### src/rtl/mux4_rr_arbiter.sv
// Round-robin arbiter and select sequencer for a 4:1 single-bit mux.
// Grants one requester at a time, bounds each burst to SLOT_MAX cycles, and drives the mux select.
module mux4_rr_arbiter #(
    parameter int SLOT_MAX = 4,
    parameter int CW       = 3
) (
    input  logic       CLK,
    input  logic       RST,
    input  logic [3:0] REQ,
    input  logic [3:0] I,
    output logic [1:0] S,
    output logic [3:0] GNT,
    output logic       BUSY,
    output logic       Y
);

    localparam logic [0:0]    ST_IDLE  = 1'b0;
    localparam logic [0:0]    ST_GRANT = 1'b1;
    localparam logic [CW-1:0] CNT_ONE  = CW'(1);
    localparam logic [CW-1:0] CNT_MAX  = CW'(SLOT_MAX);

    logic [0:0]    state_q, state_d;
    logic [1:0]    ptr_q, ptr_d;
    logic [CW-1:0] cnt_q, cnt_d;
    logic [1:0]    s_q, s_d;
    logic [3:0]    gnt_q, gnt_d;
    logic          busy_q, busy_d;

    logic [1:0]    arb_ptr;
    logic          win_found;
    logic [1:0]    win_idx;

    // Returns {found, index}; descending scan so the smallest offset from ptr wins.
    function automatic logic [2:0] rr_pick(input logic [3:0] req, input logic [1:0] ptr);
        logic       found;
        logic [1:0] idx;
        logic [1:0] k;
        found = 1'b0;
        idx   = ptr;
        for (int j = 3; j >= 0; j--) begin
            k = ptr + 2'(j);
            if (req[k]) begin
                found = 1'b1;
                idx   = k;
            end
        end
        return {found, idx};
    endfunction

    // On a release the owner's successor is already the priority head in the same cycle.
    assign arb_ptr = (state_q == ST_GRANT) ? (s_q + 2'd1) : ptr_q;
    assign {win_found, win_idx} = rr_pick(REQ, arb_ptr);

    always_comb begin
        state_d = state_q;
        ptr_d   = ptr_q;
        cnt_d   = cnt_q;
        s_d     = s_q;
        gnt_d   = gnt_q;
        busy_d  = busy_q;
        case (state_q)
            ST_IDLE: begin
                if (win_found) begin
                    s_d     = win_idx;
                    gnt_d   = 4'b0001 << win_idx;
                    busy_d  = 1'b1;
                    cnt_d   = CNT_ONE;
                    state_d = ST_GRANT;
                end
            end
            ST_GRANT: begin
                if (REQ[s_q] && (cnt_q < CNT_MAX)) begin
                    cnt_d = cnt_q + CNT_ONE;
                end else begin
                    ptr_d = s_q + 2'd1;
                    if (win_found) begin
                        s_d   = win_idx;
                        gnt_d = 4'b0001 << win_idx;
                        cnt_d = CNT_ONE;
                    end else begin
                        gnt_d   = 4'b0000;
                        busy_d  = 1'b0;
                        cnt_d   = '0;
                        state_d = ST_IDLE;
                    end
                end
            end
            default: begin
                state_d = ST_IDLE;
            end
        endcase
    end

    always_ff @(posedge CLK) begin
        if (RST) begin
            state_q <= ST_IDLE;
            ptr_q   <= 2'd0;
            cnt_q   <= '0;
            s_q     <= 2'd0;
            gnt_q   <= 4'b0000;
            busy_q  <= 1'b0;
        end else begin
            state_q <= state_d;
            ptr_q   <= ptr_d;
            cnt_q   <= cnt_d;
            s_q     <= s_d;
            gnt_q   <= gnt_d;
            busy_q  <= busy_d;
        end
    end

    assign S    = s_q;
    assign GNT  = gnt_q;
    assign BUSY = busy_q;
    assign Y    = busy_q & I[s_q];

endmodule

### config.mk
export PLATFORM = ihp-sg13g2
export DESIGN_NAME = mux4_rr_arbiter
export DESIGN_NICKNAME = d
export VERILOG_FILES = /design/src/rtl/mux4_rr_arbiter.sv
export SDC_FILE = /design/constraint.sdc
export NUM_CORES = 1
export LEC_CHECK = 0
export ABC_AREA = 0
export BUFFER_PORTS_ARGS = -buffer_cell sg13g2_buf_2
export CAP_MARGIN = 20
export CORE_AREA = 24 24 87 90
export DETAILED_ROUTE_END_ITERATION = 16
export DIE_AREA = 0 0 111 114
export HOLD_SLACK_MARGIN = 0.08
export SLEW_MARGIN = 40
export SYNTH_ARGS = -nofsm -noshare
export SYNTH_HDL_FRONTEND = slang
export SYNTH_SLANG_ARGS = --single-unit
### constraint.sdc
create_clock -name CLK -period 1.07 [get_ports CLK]
set_input_delay 0.214 -clock CLK [delete_from_list [all_inputs] [get_ports CLK]]
set_output_delay 0.214 -clock CLK [all_outputs]
set_load 0.02 [all_outputs]
==> results.json <==
{
  "slowest_stage": "dfrbpq_2",
  "start_util_pct": 40.9,
  "synth_warnings": 1,
  "final_cell_mix": "buf_1 (26), buf_2 (24), tiehi (13)",
  "cp.required_ns": 1.12,
  "final_core_util_pct": 54.4,
  "worst_setup_path_end_kind": "flip-flop",
  "setup_viol": 7,
  "seqCellArea_sq_um": 644,
  "status": "finished with violations",
  "first_pass_iters": 4,
  "drt-initial-drc-count": 131,
  "route.detailed.drc": 0,
  "cp.arrival_ns": 1.25,
  "r2r_cells": 7,
  "place_area_sq_um": 1890,
  "final_common_cell": "buf_1",
  "setup_ws_ns": -0.132,
  "fin_crit_sh_pct": 112,
  "ant_nets": 0,
  "clock-root-buffer": "buf_2",
  "die_w_um": 111,
  "fp.dieH_um": 114,
  "metal4WireLength_um": 182,
  "grt_pass1_wl_mm": 5.56,
  "syn_area_sq_um": 1560,
  "port_buffers": 17,
  "vias": 927,
  "multiInputGateArea_sq_um": 842,
  "worstPathCellList": "buf_8 > nand2_2 > a21o_1 > a221oi_1 > buf_2 > nand4_1 > o21ai_1",
  "overflow": 0,
  "io_pins": 18,
  "setup_tns_ns": -0.769,
  "rsz0062_at_grt": "yes",
  "hp-class": "input port to flip-flop",
  "numCtsBuffers": 3,
  "routedWlPerCell_um": 21.3,
  "max_freq_ghz": 0.832,
  "fin_area_sq_um": 2070,
  "synth_cell_type_count": 25,
  "clockBufferDepth": 2,
  "max-cap-violations": 0,
  "worst_pin_slew_ns": 0.176,
  "critical-path-top-delay-family": "compound AO/OA/AOI/OAI gates",
  "nNetsFinal": 175,
  "cp_num_cells": 7,
  "clk_pin_slew_ns": 0.08,
  "fin_skew_ns": 0.00423,
  "diodes": 0,
  "antenna_found_initial": 0,
  "fillCellCount": 234,
  "ys.flop_type": "dfrbpq_1",
  "ys_ff_latch": 13,
  "violations": "setup timing",
  "relSlewSlack_pct": 93.0,
  "grt_pass1_vias": 949,
  "areaGrowthSynthToFinish_pct": 33.0,
  "coreArea_sq_um": 3800,
  "num_tap_cells": 0,
  "drive_above_1_share_pct": 22.0,
  "crit_fanout": 5,
  "wl_metal3_mm": 1.28,
  "crit_type": "flip-flop to flip-flop",
  "setup.worst_path.start_class": "flip-flop",
  "finalHoldViolations": 0,
  "dieArea_sq_um": 12700,
  "gp_congestion": 0.492,
  "cts_tree": "done",
  "wirelength_mm": 3.50,
  "fin_crit_ns": 1.20,
  "postCtsHoldBufs": 0,
  "power_leakage_nw": 116,
  "avgSynthCellArea_sq_um": 15.1,
  "synthCells": 103,
  "fanout_violations": 0,
  "seq_area_frac_synth_pct": 40.9,
  "rows": 16,
  "cp_num_buf_inv": 2,
  "worstHoldPathCells": 2,
  "htreeDepth": 1,
  "grt_use_total_pct": 3.92,
  "slew_violations": 0,
  "cts.sinks": 13,
  "grt_max_degree": 8,
  "vdd_drop_max_v": 0.00596,
  "dpl.hpwl_mm": 2.61,
  "slowest_delay_ns": 0.25,
  "clk_latency_ns": 0.18,
  "drt-metal2-wl_mm": 2.03,
  "vias_per_cell": 5.65,
  "pwr_density_cell_nw_per_um2": 615,
  "hold_ws_ns": 0.191,
  "power.total_w": 0.00127
}
-- worst paths after layout --
kind	from	endpoint	slack (ns)
hold / removal	RST	cnt_q[1]$_SDFFE_PP0P_	0.19
setup reg to reg	S[0]$_SDFFE_PP0P_	GNT[1]$_SDFFE_PP0P_	-0.13
setup / recovery	S[0]$_SDFFE_PP0P_	GNT[1]$_SDFFE_PP0P_	-0.13
hold reg to reg	GNT[2]$_SDFFE_PP0P_	GNT[2]$_SDFFE_PP0P_	0.30
-- final cells by class --
type / instances / share of cell area, %
sequential: 13 / 31.1
timing repair buffer: 50 / 21.3
clock buffer: 3 / 1.31
tie: 13 / 4.56
clock inverter: 1 / 0.263
inverter: 3 / 0.789
multi-input combinational: 81 / 40.7
-- kinds of logic (layout without fill, tap and decap cells) --
group / Yosys count / after routing / synth area share, %
AOI/OAI and AO/OA: 26 / 26 / 17.8
xor gates and xnor gates: 1 / 1 / 0.932
buffers and inverters: 8 / 57 / 5.71
DFF: 13 / 13 / 40.9
muxes: 2 / 2 / 4.90
other: 1 / 13 / 0.466
and+or+nand+nor: 52 / 52 / 29.3
-- where the power goes --
group          total (W)  internal, W  switching [W]
clock network   0.000165    0.0000595       0.000106
registers       0.000745     0.000715      0.0000304
logic           0.000364     0.000186       0.000177
-- per-stage QoR --
| stage | instances | setup slack [ns] |
|---|---|---|
| 2_1_floorplan | 115 | 0.0415 |
| 3_3_place_gp | 149 | -0.0413 |
| 3_5_place_dp | 149 | -0.0756 |
| 4_1_cts | 162 | -0.0724 |
| 5_1_grt | 164 | -0.206 |
| 6_report | 164 | -0.132 |
-- worst register-to-register path, delay by kind of cell, from the launching register on --
kind | cells | stage delay, ns
buf+inv | 2 | 0.23
compound gates | 3 | 0.41
flops | 1 | 0.25
simple gates | 2 | 0.19
-- state kept, by name (all words and copies together), names as in the netlist --
register	count
BUSY	1
ptr_q	2
S	2
cnt_q	3
state_q	1
GNT	4
-- repair_timing --
action / 4_1_cts / 5_1_grt
resized for setup: 6 / 7
hold endpoints to repair: 0 / 0
pin swaps: 9 / 10
setup endpoints to repair: 8 / 12
setup buffers: 9 / 3
-- layer usage --
metal | track usage, % | share of wire (%)
Metal5 | 0 | 0
Metal4 | 0.270 | 5.2
Metal3 | 5.46 | 37
Metal2 | 10.7 | 58
-- Yosys cell counts, types with 2 or more instances --
master	count	area [sq um]
dfrbpq_1	13	637
nor2_1	12	87.1
nand2_1	11	79.8
o21ai_1	11	99.8
and2_1	7	63.5
nand2b_1	6	54.4
a21oi_1	5	45.4
a221oi_1	5	72.6
nor2b_1	5	45.4
a21o_1	3	38.1
inv_1	3	16.3
nand3_1	3	27.2
a22oi_1	2	21.7
and3_1	2	25.4
buf_2	2	18.1
buf_8	2	47.2
mux4_1	2	76.2
or2_1	2	18.1
No activity file was read; power rests on OpenSTA's default activity.
